File: src/rtl/mem_arbiter.sv
// Two-requester memory arbiter: forwards one cache's request at a time to a single RAM port.
// Optional grant watchdog built when ARB_TIMEOUT_EN is defined.
module mem_arbiter #(
    parameter int WORD_W  = 32,
    parameter int TIMEOUT = 64
) (
    input  logic              CLK,
    input  logic              nRST,
    input  logic [1:0]        reqREN,
    input  logic [1:0]        reqWEN,
    input  logic [WORD_W-1:0] reqaddr0,
    input  logic [WORD_W-1:0] reqaddr1,
    input  logic [WORD_W-1:0] reqstore0,
    input  logic [WORD_W-1:0] reqstore1,
    output logic [1:0]        reqwait,
    output logic [WORD_W-1:0] reqload,
    output logic              memREN,
    output logic              memWEN,
    output logic [WORD_W-1:0] memaddr,
    output logic [WORD_W-1:0] memstore,
    input  logic [WORD_W-1:0] ramload,
    input  logic [1:0]        ramstate,
    output logic              timeout
);

    localparam logic [1:0] IDLE   = 2'd0;
    localparam logic [1:0] SERVE0 = 2'd1;
    localparam logic [1:0] SERVE1 = 2'd2;

    localparam logic [1:0] RAM_ACCESS = 2'd2;
    localparam logic [7:0] TIMEOUT_CNT = 8'(TIMEOUT);

    logic [1:0]        state_reg, state_next;
    logic              last_reg, last_next;
    logic [1:0]        active;
    logic [WORD_W-1:0] addr_sel [2];
    logic [WORD_W-1:0] store_sel [2];
    logic              serving;
    logic              sel;
    logic              granted_active;
    logic              access;
    logic              expire;

    assign addr_sel[0]  = reqaddr0;
    assign addr_sel[1]  = reqaddr1;
    assign store_sel[0] = reqstore0;
    assign store_sel[1] = reqstore1;

    genvar gi;
    generate
        for (gi = 0; gi < 2; gi++) begin : g_active
            assign active[gi] = reqREN[gi] | reqWEN[gi];
        end
    endgenerate

    assign serving        = (state_reg == SERVE0) || (state_reg == SERVE1);
    assign sel            = (state_reg == SERVE1);
    assign granted_active = serving & active[sel];
    assign access         = granted_active & (ramstate == RAM_ACCESS);

    always_comb begin
        state_next = state_reg;
        last_next  = last_reg;
        memREN     = 1'b0;
        memWEN     = 1'b0;
        memaddr    = '0;
        memstore   = '0;
        reqwait    = active;
        reqload    = '0;
        case (state_reg)
            IDLE: begin
                // On a tie the requester that did not complete last goes first.
                if (active == 2'b11)
                    state_next = last_reg ? SERVE0 : SERVE1;
                else if (active[0])
                    state_next = SERVE0;
                else if (active[1])
                    state_next = SERVE1;
            end
            SERVE0, SERVE1: begin
                if (!active[sel]) begin
                    state_next = IDLE;
                end else begin
                    memWEN   = reqWEN[sel];
                    memREN   = reqREN[sel] & ~reqWEN[sel];
                    memaddr  = addr_sel[sel];
                    memstore = store_sel[sel];
                    if (access) begin
                        reqwait[sel] = 1'b0;
                        reqload      = ramload;
                        last_next    = sel;
                        // Hand straight over to a waiting peer without an idle bubble.
                        if (active[~sel])
                            state_next = sel ? SERVE0 : SERVE1;
                        else
                            state_next = IDLE;
                    end else if (expire) begin
                        last_next  = sel;
                        state_next = IDLE;
                    end
                end
            end
            default: state_next = IDLE;
        endcase
    end

    always_ff @(posedge CLK or negedge nRST) begin
        if (!nRST) begin
            state_reg <= IDLE;
            last_reg  <= 1'b1;
        end else begin
            state_reg <= state_next;
            last_reg  <= last_next;
        end
    end

`ifdef ARB_TIMEOUT_EN
    logic [7:0] cnt_reg, cnt_next;
    logic [7:0] cnt_inc;

    assign cnt_inc = cnt_reg + 8'd1;
    // Fires on the TIMEOUT-th consecutive SERVE cycle without ACCESS.
    assign expire  = granted_active & ~access & (cnt_inc == TIMEOUT_CNT);
    assign timeout = expire;

    always_comb begin
        cnt_next = 8'd0;
        if (serving && (state_next == state_reg))
            cnt_next = cnt_inc;
    end

    always_ff @(posedge CLK or negedge nRST) begin
        if (!nRST)
            cnt_reg <= 8'd0;
        else
            cnt_reg <= cnt_next;
    end
`else
    // Without the watchdog a grant is held until ACCESS or the requester drops.
    assign expire  = (TIMEOUT_CNT == 8'd0) & 1'b0;
    assign timeout = 1'b0;
`endif

endmodule

File: config.mk
export PLATFORM = asap7
export DESIGN_NAME = mem_arbiter
export DESIGN_NICKNAME = d
export VERILOG_FILES = /design/src/rtl/mem_arbiter.sv
export SDC_FILE = /design/constraint.sdc
export NUM_CORES = 1
export LEC_CHECK = 0
export ABC_AREA = 1
export BUFFER_PORTS_ARGS = -buffer_cell BUFx2_ASAP7_75t_R
export CORE_MARGIN = 1
export CORE_UTILIZATION = 30
export CORNER = WC
export DETAILED_ROUTE_END_ITERATION = 10
export GPL_TIMING_DRIVEN = 0
export PLACE_DENSITY_LB_ADDON = 0.08
export SLEW_MARGIN = 20
export SYNTH_ARGS = -nofsm -noshare
export SYNTH_HDL_FRONTEND = slang
export SYNTH_SLANG_ARGS = --single-unit
File: constraint.sdc
# times in ps, capacitances in fF
create_clock -name CLK -period 1030 [get_ports CLK]
set_input_delay 51.5 -clock CLK [delete_from_list [all_inputs] [get_ports CLK]]
set_output_delay 51.5 -clock CLK [all_outputs]
set_load 0.5 [all_outputs]
== Word level (Yosys, flattened, before mapping) ==
Cells that the tools add are included.
Operators by class
  $mul: 0
  muxes and demuxes: 40
  shift operators: 0
  reductions and logical operators: 6
  bitwise gates (word level): 10
  divide/modulo/power cells: 0
  $add $sub $neg: 0
  order comparisons: 4
  equality and inequality tests: 6
Operator list (number)
  $mux 32: 13
  $mux 2: 11
  $mux 1: 14
  $eq 2x2->1 const B: 3
  $lt 1x2->1 const B: 2
  $ne 4x4->1 const B: 1
  $pmux 2 s2: 1
  $and 1x1->1: 3
  $ne 3x3->1 const B: 1
  $reduce_and 3->1: 1
  $and 2x2->2: 1
  $eq 2x1->1 const B: 1
  $ge 2x2->1 const B: 1
  $logic_not 2->1: 1
  $not 1->1: 2
  $not 1->2: 1
  $not 2->2: 1
  $or 1x1->1: 2
  $reduce_and 2->1: 1
  $reduce_or 2->1: 1
  $demux 1 s1: 1
  $ge 1x1->1 const B: 1
  $logic_and 1x1->1: 1
  $logic_or 1x1->1: 1
Storage, ports and cells
  register bits after elaboration: 3
  bits in latches: 0
  output and inout port bits: 101
  memory bits (writable): 0
  memories kept: 0
  bits in read-only memories: 0
  input bits: 168
  logic and storage cells: 68

== Logic depth before layout (Yosys ltp) ==
Gate-level depths: netlist of the first run.
  depth in word-level cells: 10
  mapped depth: 7
  gate-level depth less buffers: 6

== Worst setup path before layout of the first run ==
No wires, ideal clock.
  path type: register to output
  from: reg state_reg[0]
  to: out memaddr[0]
  cell stages (with the launch flop): 8
  required time: 978.5 ps
  buffers on the path: 2
  data arrival time: 342.7 ps
  slack: 635.8 ps
  cells stage by stage: DFFASRHQNx1 > INVx3 > NOR2x2 > NAND2x2 > NAND2x2 > BUFx12f > BUFx12f > AND2x4
On the way
  cells in the longest elaborated chain, start to end: 7
  elaborated cells between the ends (all ways): 11
  those cells by class: eq/ne: 2; mux: 7; bitwise: 1; reduce/logical: 1
Ends and longest elaborated chain
  start: declaration: RTL line 33  | logic [1:0] state_reg, state_next;
  start signal: assignment: RTL line 112  | state_reg <= state_next;
  $eq 2x2->1: RTL line 57, 70
  $not 1->2 (implied by the code): RTL line 86  | memaddr = addr_sel[sel];
  $mux 32 (implied by the code) (3 in a row): RTL line 86
  $mux 32: RTL line 81  | if (!active[sel]) begin
  $mux 32 *: RTL line 70  | case (state_reg)
  end: declaration: RTL line 19  | output logic [WORD_W-1:0] memaddr,
Every way passes the cells marked *; elsewhere a longest branch is shown, timed or not. The select of a mux whose other input is x is not followed.

== Final worst setup path of the first run ==
  from: reg state_reg[0]
  to: out memstore[9]
On the way
  cells in the longest elaborated chain, start to end: 7
  elaborated cells between the ends (all ways): 11
  those cells by class: eq/ne: 2; mux: 7; bitwise: 1; reduce/logical: 1
Ends and longest elaborated chain
  $eq 2x2->1: RTL line 57, 70
  $not 1->2 (implied by the code): RTL line 87  | memstore = store_sel[sel];
  $mux 32 (implied by the code) (3 in a row): RTL line 87
  $mux 32: RTL line 81
  $mux 32 *: RTL line 70
  end: declaration: RTL line 20  | output logic [WORD_W-1:0] memstore,
Marks and branches as above.

==> results of run 1 <==
==> cell type report <==
cell class / instances / share of cell area (%)
inverters: 9 / 0.923
well taps: 72 / 4.03
repair buffers: 268 / 37.5
flip-flops and latches: 3 / 2.18
plain buffers: 35 / 6.96
clock buffers: 4 / 0.559
multi-input cells: 254 / 47.5
tie cells: 4 / 0.336
==> what timing repair did <==
action | 4_1_cts | 5_1_grt
endpoints found under the hold margin | 3 | 0
hold buffers | 1 | 0
gates resized for setup | 0 | 0
==> cells by family after synthesis <==
group | count (synthesis) | synth area share [%]
simple gates | 173 | 57.2
buf+inv | 44 | 13.6
other cells | 2 | 0.290
compound gates | 81 | 25.1
flops | 3 | 3.78
==> worst max-delay path: stages (launching register included) <==
cell and delay, ps:
DFFASRHQNx1 124, INVx3 32, NOR2x2 31, INVx2 29, BUFx6f 36, BUFx2 49
AO21x1 41, AND2x4 29, BUFx2 24
==> worst min path at each step <==
| stage | from | to | slack [ps] | cells past startpoint |
|---|---|---|---|---|
| after floorplan | nRST | last_reg | 9 | 0 |
| after detailed placement | nRST | last_reg | 42 | 1 |
| after global placement | nRST | last_reg | 42 | 1 |
| final | nRST | last_reg | 7 | 2 |
| after global routing | nRST | last_reg | 5 | 2 |
| after CTS | nRST | last_reg | 8 | 2 |
==> metrics by stage <==
step	instance area [um^2]	total power, mW	hold slack [ps]	cells
2_1_floorplan	30.2	0.147	8.66	305
3_3_place_gp	51.8	0.197	42.3	644
3_5_place_dp	51.8	0.199	42.3	644
4_1_cts	52.1	0.204	7.89	649
5_1_grt	52.1	0.212	5.39	649
6_report	52.1	0.202	7.50	649
==> power by group <==
part           switching [mW]  leakage, nW  internal [mW]
clock network         0.00156         3.77        0.00302
registers             0.00163         6.60        0.00446
logic                  0.0823          779          0.108
==> routing by layer <==
metal,GRT usage [%],up-vias,wire length [um]
M7,0,-,0
M6,0,0,0
M5,6.82,0,152
M4,4.94,152,175
M3,16.9,354,479
M2,19.0,1800,391
M1,-,1587,-
==> Yosys cell counts <==
cell	instances
AND3x1	98
AO21x1	67
AND2x2	35
AND2x4	30
BUFx2	25
OAI21x1	8
BUFx12f	4
BUFx6f	4
INVx1	4
INVx2	4
NAND2x2	4
NOR2x1	4
DFFASRHQNx1	3
AOI21x1	2
BUFx3	2
NOR2x2	2
OA21x2	2
AOI211x1	1
AOI22x1	1
INVx3	1
TIEHIx1	1
TIELOx1	1
==> impl_metrics.json, run 1 <==
{
  "status": "complete, no violations",
  "layout-drive-gt1-share_pct": 66.7,
  "largest_register_ffs": 2,
  "setup_violations": 0,
  "initial_core_util_pct": 31.0,
  "syn-instance-count": 303,
  "rows": 36,
  "dieWidth_um": 12.0,
  "drv_slew": 0,
  "grt_start_max_net_pins": 11,
  "start_kind": "flop",
  "grt_pass1_vias": 3951,
  "cp_data_arrival_time_ps": 449,
  "synth_top_area_cell": "AND3x1",
  "layout_min_cycle_time_ps": 501,
  "cts.sinks": 3,
  "yosys_warnings": 1,
  "fp.dieArea_um2": 144,
  "grt_setup_unrepaired": "no",
  "clock_skew_ps": 3.76,
  "final_hold_viol_count": 0,
  "timing.fmax_mhz": 2000,
  "port_buffers": 267,
  "synth_top_cells_by_area": "AND3x1, AO21x1, AND2x4, AND2x2, BUFx2",
  "antenna_cells": 0,
  "syn-cell-area_um2": 30.1,
  "dp_hpwl_um": 1050,
  "fillerInstances": 580,
  "layout_common_cells": "BUFx2, AND3x1, AO21x1",
  "p_per_area_mw_per_mm2": 3870,
  "crit_fanout": 10,
  "coreArea_um2": 97.1,
  "htree_levels": 1,
  "grt_overflow": 0,
  "cts_buffers": 3,
  "postCtsSetupBuffers": 0,
  "first_iter_violations": 34,
  "p_leak_nw": 790,
  "clock_path_buffers": 2,
  "drtPass1Iterations": 3,
  "finalNetCount": 746,
  "cap_violations": 0,
  "rr_worst_depth": 7,
  "hold_path.class": "in -> async",
  "r2r_end": "last_reg",
  "post-route-util_pct": 53.7,
  "slew_headroom_pct": 60.7,
  "multi_input_area_um2": 24.8,
  "post-route-period-util_pct": 48.6,
  "cp.required_ps": 979,
  "yosysSeqAreaShare_pct": 3.78,
  "wl_per_cell_um": 1.85,
  "viasPerCell": 6.00,
  "dieHeight_um": 12.0,
  "clk_latency_ps": 52,
  "fin_setup_tns_ps": 0,
  "reg2reg_from": "state_reg[0]",
  "vias": 3893,
  "root_buffer": "BUFx2",
  "avgSynthCellArea_um2": 0.0994,
  "synth.top_cell.area_share_pct": 28.5,
  "ys_ff_latch": 3,
  "io_pins": 269,
  "seq_area_um2": 1.14,
  "drc": 0,
  "cp-endpoint": "memstore[9]",
  "grt.total_usage_pct": 9.60,
  "place_congestion": 0.565,
  "r2r_setup_slack_ps": 659,
  "worst_slack_ps": 529,
  "crit_type": "reg -> out",
  "grt_first_pass_wirelength_um": 1860,
  "ir_drop_mv": 1.20,
  "areaGrowthSynthToFinish_pct": 73.1,
  "crit_start": "state_reg[0]",
  "antenna_left": 0,
  "end_kind": "output pin",
  "final_common_cell": "BUFx2",
  "path_clk_slew_ps": 18,
  "pre_cts_ws_ps": 582,
  "worst_slew_pin_slew_ps": 126,
  "cts_tree": "done",
  "yosys.cell_types.count": 22,
  "wl_um": 1200
}
(Power assumes the default switching activity.)
==> run 2: changes to the inputs <==
clock period = 475 ps   (was 1030 ps; I/O delays follow)
==> impl_metrics.json, run 2 (synthesized netlist as in run 1, its figures left out) <==
{
  "coreArea_um2": 97.1,
  "grt-busiest-layer": "M2",
  "layout-drive-gt1-share_pct": 66.9,
  "antenna_left": 0,
  "grt.total_usage_pct": 9.61,
  "fin_hold_ws_ps": 1.31,
  "crit_type": "reg -> out",
  "io_pins": 269,
  "drtPass1Iterations": 3,
  "slew_headroom_pct": 60.3,
  "timing.fmax_mhz": 2190,
  "end_kind": "output pin",
  "pre_cts_ws_ps": 55.1,
  "finalNetCount": 749,
  "finalInstanceArea_um2": 52.5,
  "drv_slew": 0,
  "place_area_um2": 51.8,
  "wl_m3_um": 481,
  "place_congestion": 0.565,
  "drc": 0,
  "p_per_area_mw_per_mm2": 8390,
  "clock_path_buffers": 2,
  "cp.required_ps": 451,
  "wl_um": 1200,
  "viasPerCell": 5.94,
  "largest_register_ffs": 2,
  "worst_slack_ps": 17.5,
  "m2Wirelength_um": 391,
  "root_buffer": "BUFx2",
  "cp_slowest_cell": "DFFASRHQNx1",
  "cts.sinks": 3,
  "grt_use_m4_pct": 4.94,
  "final_common_cell": "BUFx2",
  "layout_common_cells": "BUFx2, AND3x1, AO21x1",
  "grt_first_pass_wirelength_um": 1870,
  "layout_min_cycle_time_ps": 458,
  "rows": 36,
  "dieHeight_um": 12.0,
  "grt_start_max_net_pins": 11,
  "start_kind": "flop",
  "cap_violations": 0,
  "cts_tree": "done",
  "fillerInstances": 582,
  "dieWidth_um": 12.0,
  "ir_drop_mv": 2.49,
  "use_m2_pct": 19.0,
  "fp.dieArea_um2": 144,
  "clock_skew_ps": 4.22,
  "initial_core_util_pct": 31.0,
  "wl_per_cell_um": 1.84,
  "vias": 3874,
  "htree_levels": 1,
  "areaGrowthSynthToFinish_pct": 74.2,
  "crit_fanout": 10,
  "grt_pass1_vias": 3964,
  "port_buffers": 267,
  "worstPathCellList": "BUFx6f > NOR2x2 > NAND2x2 > NAND2x2 > BUFx12f > BUFx12f > AND2x4 > BUFx2",
  "place_inst": 644,
  "p_leak_nw": 796,
  "m3_usage_pct": 16.9,
  "cts_buffers": 3,
  "dr_wl_m4_um": 175,
  "critPathMaxStageDelay_ps": 111,
  "post-route-period-util_pct": 96.3,
  "antenna_cells": 0,
  "status": "complete, no violations",
  "setup_violations": 0,
  "seq_area_um2": 1.14,
  "cp_data_arrival_time_ps": 434,
  "stdcell_count": 652,
  "hold_path.class": "in -> async",
  "multi_input_area_um2": 24.8,
  "path_clk_slew_ps": 19,
  "dp_hpwl_um": 1050,
  "final_hold_viol_count": 0,
  "grt_overflow": 0,
  "first_iter_violations": 33,
  "clk_latency_ps": 52,
  "power_mw": 0.440,
  "worst_slew_pin_slew_ps": 127
}
## run 2: cell count changes in the layout (fill, tap and decap cells not counted), sizes merged
cell	change
BUF	+3
## run 2: power by group
part | switching [mW] | total (mW) | internal [mW]
registers | 0.00227 | 0.0119 | 0.00966
clock network | 0.00352 | 0.0101 | 0.00655
logic | 0.180 | 0.418 | 0.237
total | 0.186 | 0.440 | 0.254
## run 2: area by class of cell
class                           count  area share [%]
Buffer                             35            6.95
Sequential cell                     3            2.17
Multi-Input combinational cell    254            47.2
Timing Repair Buffer              271            37.8
Tie cell                            4           0.334
Inverter                            9           0.917
Tap cell                           72            4.00
Clock buffer                        4           0.556
## run 2: worst paths after layout
kind	to	cells after the start	slack, ps	from
worst max register to register	last_reg	7	110	state_reg[0]
min in group CLK	state_reg[0]	4	50	reqREN[0]
worst min-delay path	last_reg	3	1	nRST
worst max-delay path	memaddr[0]	8	17	state_reg[0]
worst min register to register	last_reg	3	105	last_reg
max in group asynchronous	last_reg	3	439	nRST
## run 2: metrics by stage
step | setup TNS (ps) | util (%)
2_1_floorplan | 0 | -
3_3_place_gp | 0 | 53.3
3_5_place_dp | 0 | 53.3
4_1_cts | 0 | 53.9
5_1_grt | -0.151 | 54.0
6_report | 0 | 54.0
## run 2: metal layers
layer | vias up | share of wire [%]
M5 | 0 | 13
M7 | - | 0
M2 | 1781 | 33
M3 | 348 | 40
M1 | 1593 | -
M6 | 0 | 0
M4 | 152 | 15
## run 2: worst max-delay path, delay by kind of cell (launching register included)
kind | cells | cell delay [ps]
AND/OR/NAND/NOR | 4 | 124
flip-flops | 1 | 111
buffers and inverters | 4 | 143
## run 2: repair_timing
| item | 4_1_cts | 5_1_grt |
|---|---|---|
| hold buffers | 2 | 0 |
| hold endpoints to repair | 3 | 0 |
| resized for setup | 0 | 1 |
| endpoints found under the setup margin | 30 | 31 |
| pin swaps | 0 | 1 |
| setup buffers | 1 | 1 |
==> run 3: changes to the inputs <==
--- a/constraint.sdc
+++ b/constraint.sdc
@@ -4,2 +4,2 @@
 set_output_delay 23.75 -clock CLK [all_outputs]
-set_load 0.5 [all_outputs]
+set_load 2 [all_outputs]
==> impl_metrics.json, run 3 (synthesized netlist as in run 1, its figures left out) <==
{
  "status": "complete, no violations",
  "fin_setup_tns_ps": 0,
  "post-route-util_pct": 54.2,
  "place_congestion": 0.565,
  "grt_setup_unrepaired": "no",
  "drtPass1Iterations": 3,
  "dp_hpwl_um": 1050,
  "p_leak_nw": 798,
  "switching_share_pct": 46.1,
  "timing.fmax_mhz": 2200,
  "clkPwrFrac_pct": 2.1,
  "cap_violations": 0,
  "fp.dieArea_um2": 144,
  "first_iter_violations": 33,
  "cp.required_ps": 451,
  "vias": 3879,
  "rows": 36,
  "root_buffer": "BUFx2",
  "cp_slowest_cell": "DFFASRHQNx1",
  "crit_fanout": 10,
  "drv_slew": 0,
  "dieHeight_um": 12.0,
  "path_clk_slew_ps": 19,
  "post-route-period-util_pct": 95.6,
  "grt_start_max_net_pins": 11,
  "layout-drive-gt1-share_pct": 67.0,
  "setup_violations": 0,
  "grt_pass1_vias": 3980,
  "clock_path_buffers": 2,
  "drc": 0,
  "p_comb_share_pct": 95.5,
  "critPathMaxStageDelay_ps": 90,
  "finalNetCount": 751,
  "ir_drop_mv": 2.66,
  "end_kind": "output pin",
  "internal_power_mw": 0.257,
  "layout_common_cells": "BUFx2, AND3x1, AO21x1",
  "p_per_area_mw_per_mm2": 9090,
  "clock_skew_ps": 4.39,
  "htree_levels": 1,
  "worstPathCellList": "BUFx3 > INVx3 > NOR2x2 > NAND2x2 > NAND2x2 > BUFx12f > BUFx12f > AND2x4 > BUFx2",
  "slew_headroom_pct": 60.7,
  "port_buffers": 267,
  "grt_overflow": 0,
  "wl_per_cell_um": 1.84,
  "io_pins": 269,
  "coreArea_um2": 97.1,
  "clk_latency_ps": 52,
  "crit_type": "reg -> out",
  "p_seq_share_pct": 2.4,
  "areaGrowthSynthToFinish_pct": 74.6,
  "initial_core_util_pct": 31.0,
  "grt_first_pass_wirelength_um": 1870,
  "start_kind": "flop",
  "cp_data_arrival_time_ps": 430,
  "antenna_left": 0,
  "cts_buffers": 3,
  "largest_register_ffs": 2,
  "final_common_cell": "BUFx2",
  "cts_tree": "done",
  "wl_um": 1200,
  "grt.total_usage_pct": 9.62,
  "switchingPower_mw": 0.221,
  "hold_path.class": "in -> async",
  "worst_slew_pin_slew_ps": 126,
  "dieWidth_um": 12.0,
  "cts.sinks": 3,
  "final_hold_viol_count": 0,
  "antenna_cells": 0,
  "viasPerCell": 5.93,
  "layout_min_cycle_time_ps": 454
}
==> run 3: worst max-delay path, delay by kind of cell (launching register included) <==
family | cells | cell delay, ps
buffers and inverters | 5 | 158
AND/OR/NAND/NOR | 4 | 126
flip-flops | 1 | 90
==> run 3: layer usage <==
layer | global-route usage, % | wire length [um]
M7 | 0 | 0
M6 | 0 | 0
M5 | 6.82 | 153
M4 | 4.94 | 173
M3 | 17.0 | 484
M2 | 19.0 | 392
==> run 3: layout make-up <==
cell class	instances	area, um^2
Fill cell	585	44.5
Multi-Input combinational cell	254	24.8
Timing Repair Buffer	273	20.0
Buffer	35	3.66
Tap cell	72	2.10
Sequential cell	3	1.14
Inverter	9	0.481
Clock buffer	4	0.292
Tie cell	4	0.175
==> run 3: final timing paths <==
path | startpoint | to | slack, ps | cells past startpoint
min | nRST | last_reg | 2 | 3
min reg2reg | last_reg | last_reg | 105 | 3
max reg2reg | state_reg[1] | last_reg | 121 | 7
max in group asynchronous | nRST | last_reg | 438 | 3
max | state_reg[0] | memaddr[0] | 21 | 9
min in group CLK | reqREN[0] | state_reg[0] | 51 | 4
==> run 3: metrics by stage <==
stage | setup WS (ps) | std cells | power [mW] | hold WS (ps) | instance area [um^2]
floorplan | 106 | 305 | 0.354 | -19.1 | 30.2
global route | 0.874 | 654 | 0.500 | 0.860 | 52.6
global placement | 51.5 | 644 | 0.462 | 14.5 | 51.8
finish | 21.0 | 654 | 0.478 | 2.49 | 52.6
detailed placement | 49.5 | 644 | 0.465 | 14.6 | 51.8
CTS | 12.7 | 653 | 0.479 | 2.95 | 52.5
==> run 3: repair_timing <==
item | 4_1_cts | 5_1_grt
hold buffers | 2 | 0
pin swaps | 0 | 2
endpoints found under the hold margin | 3 | 0
setup buffers | 3 | 0
endpoints found under the setup margin | 31 | 25
cloned | 0 | 1
gates resized for setup | 0 | 2
==> run 3: power by group through the flow <==
stage	logic, mW	registers [mW]	clock network (mW)
after CTS	0.458	0.0113	0.0101
after floorplan	0.341	0.0131	0
after global routing	0.478	0.0115	0.0107
after detailed placement	0.452	0.0133	0
after global placement	0.449	0.0134	0
final	0.456	0.0113	0.0101
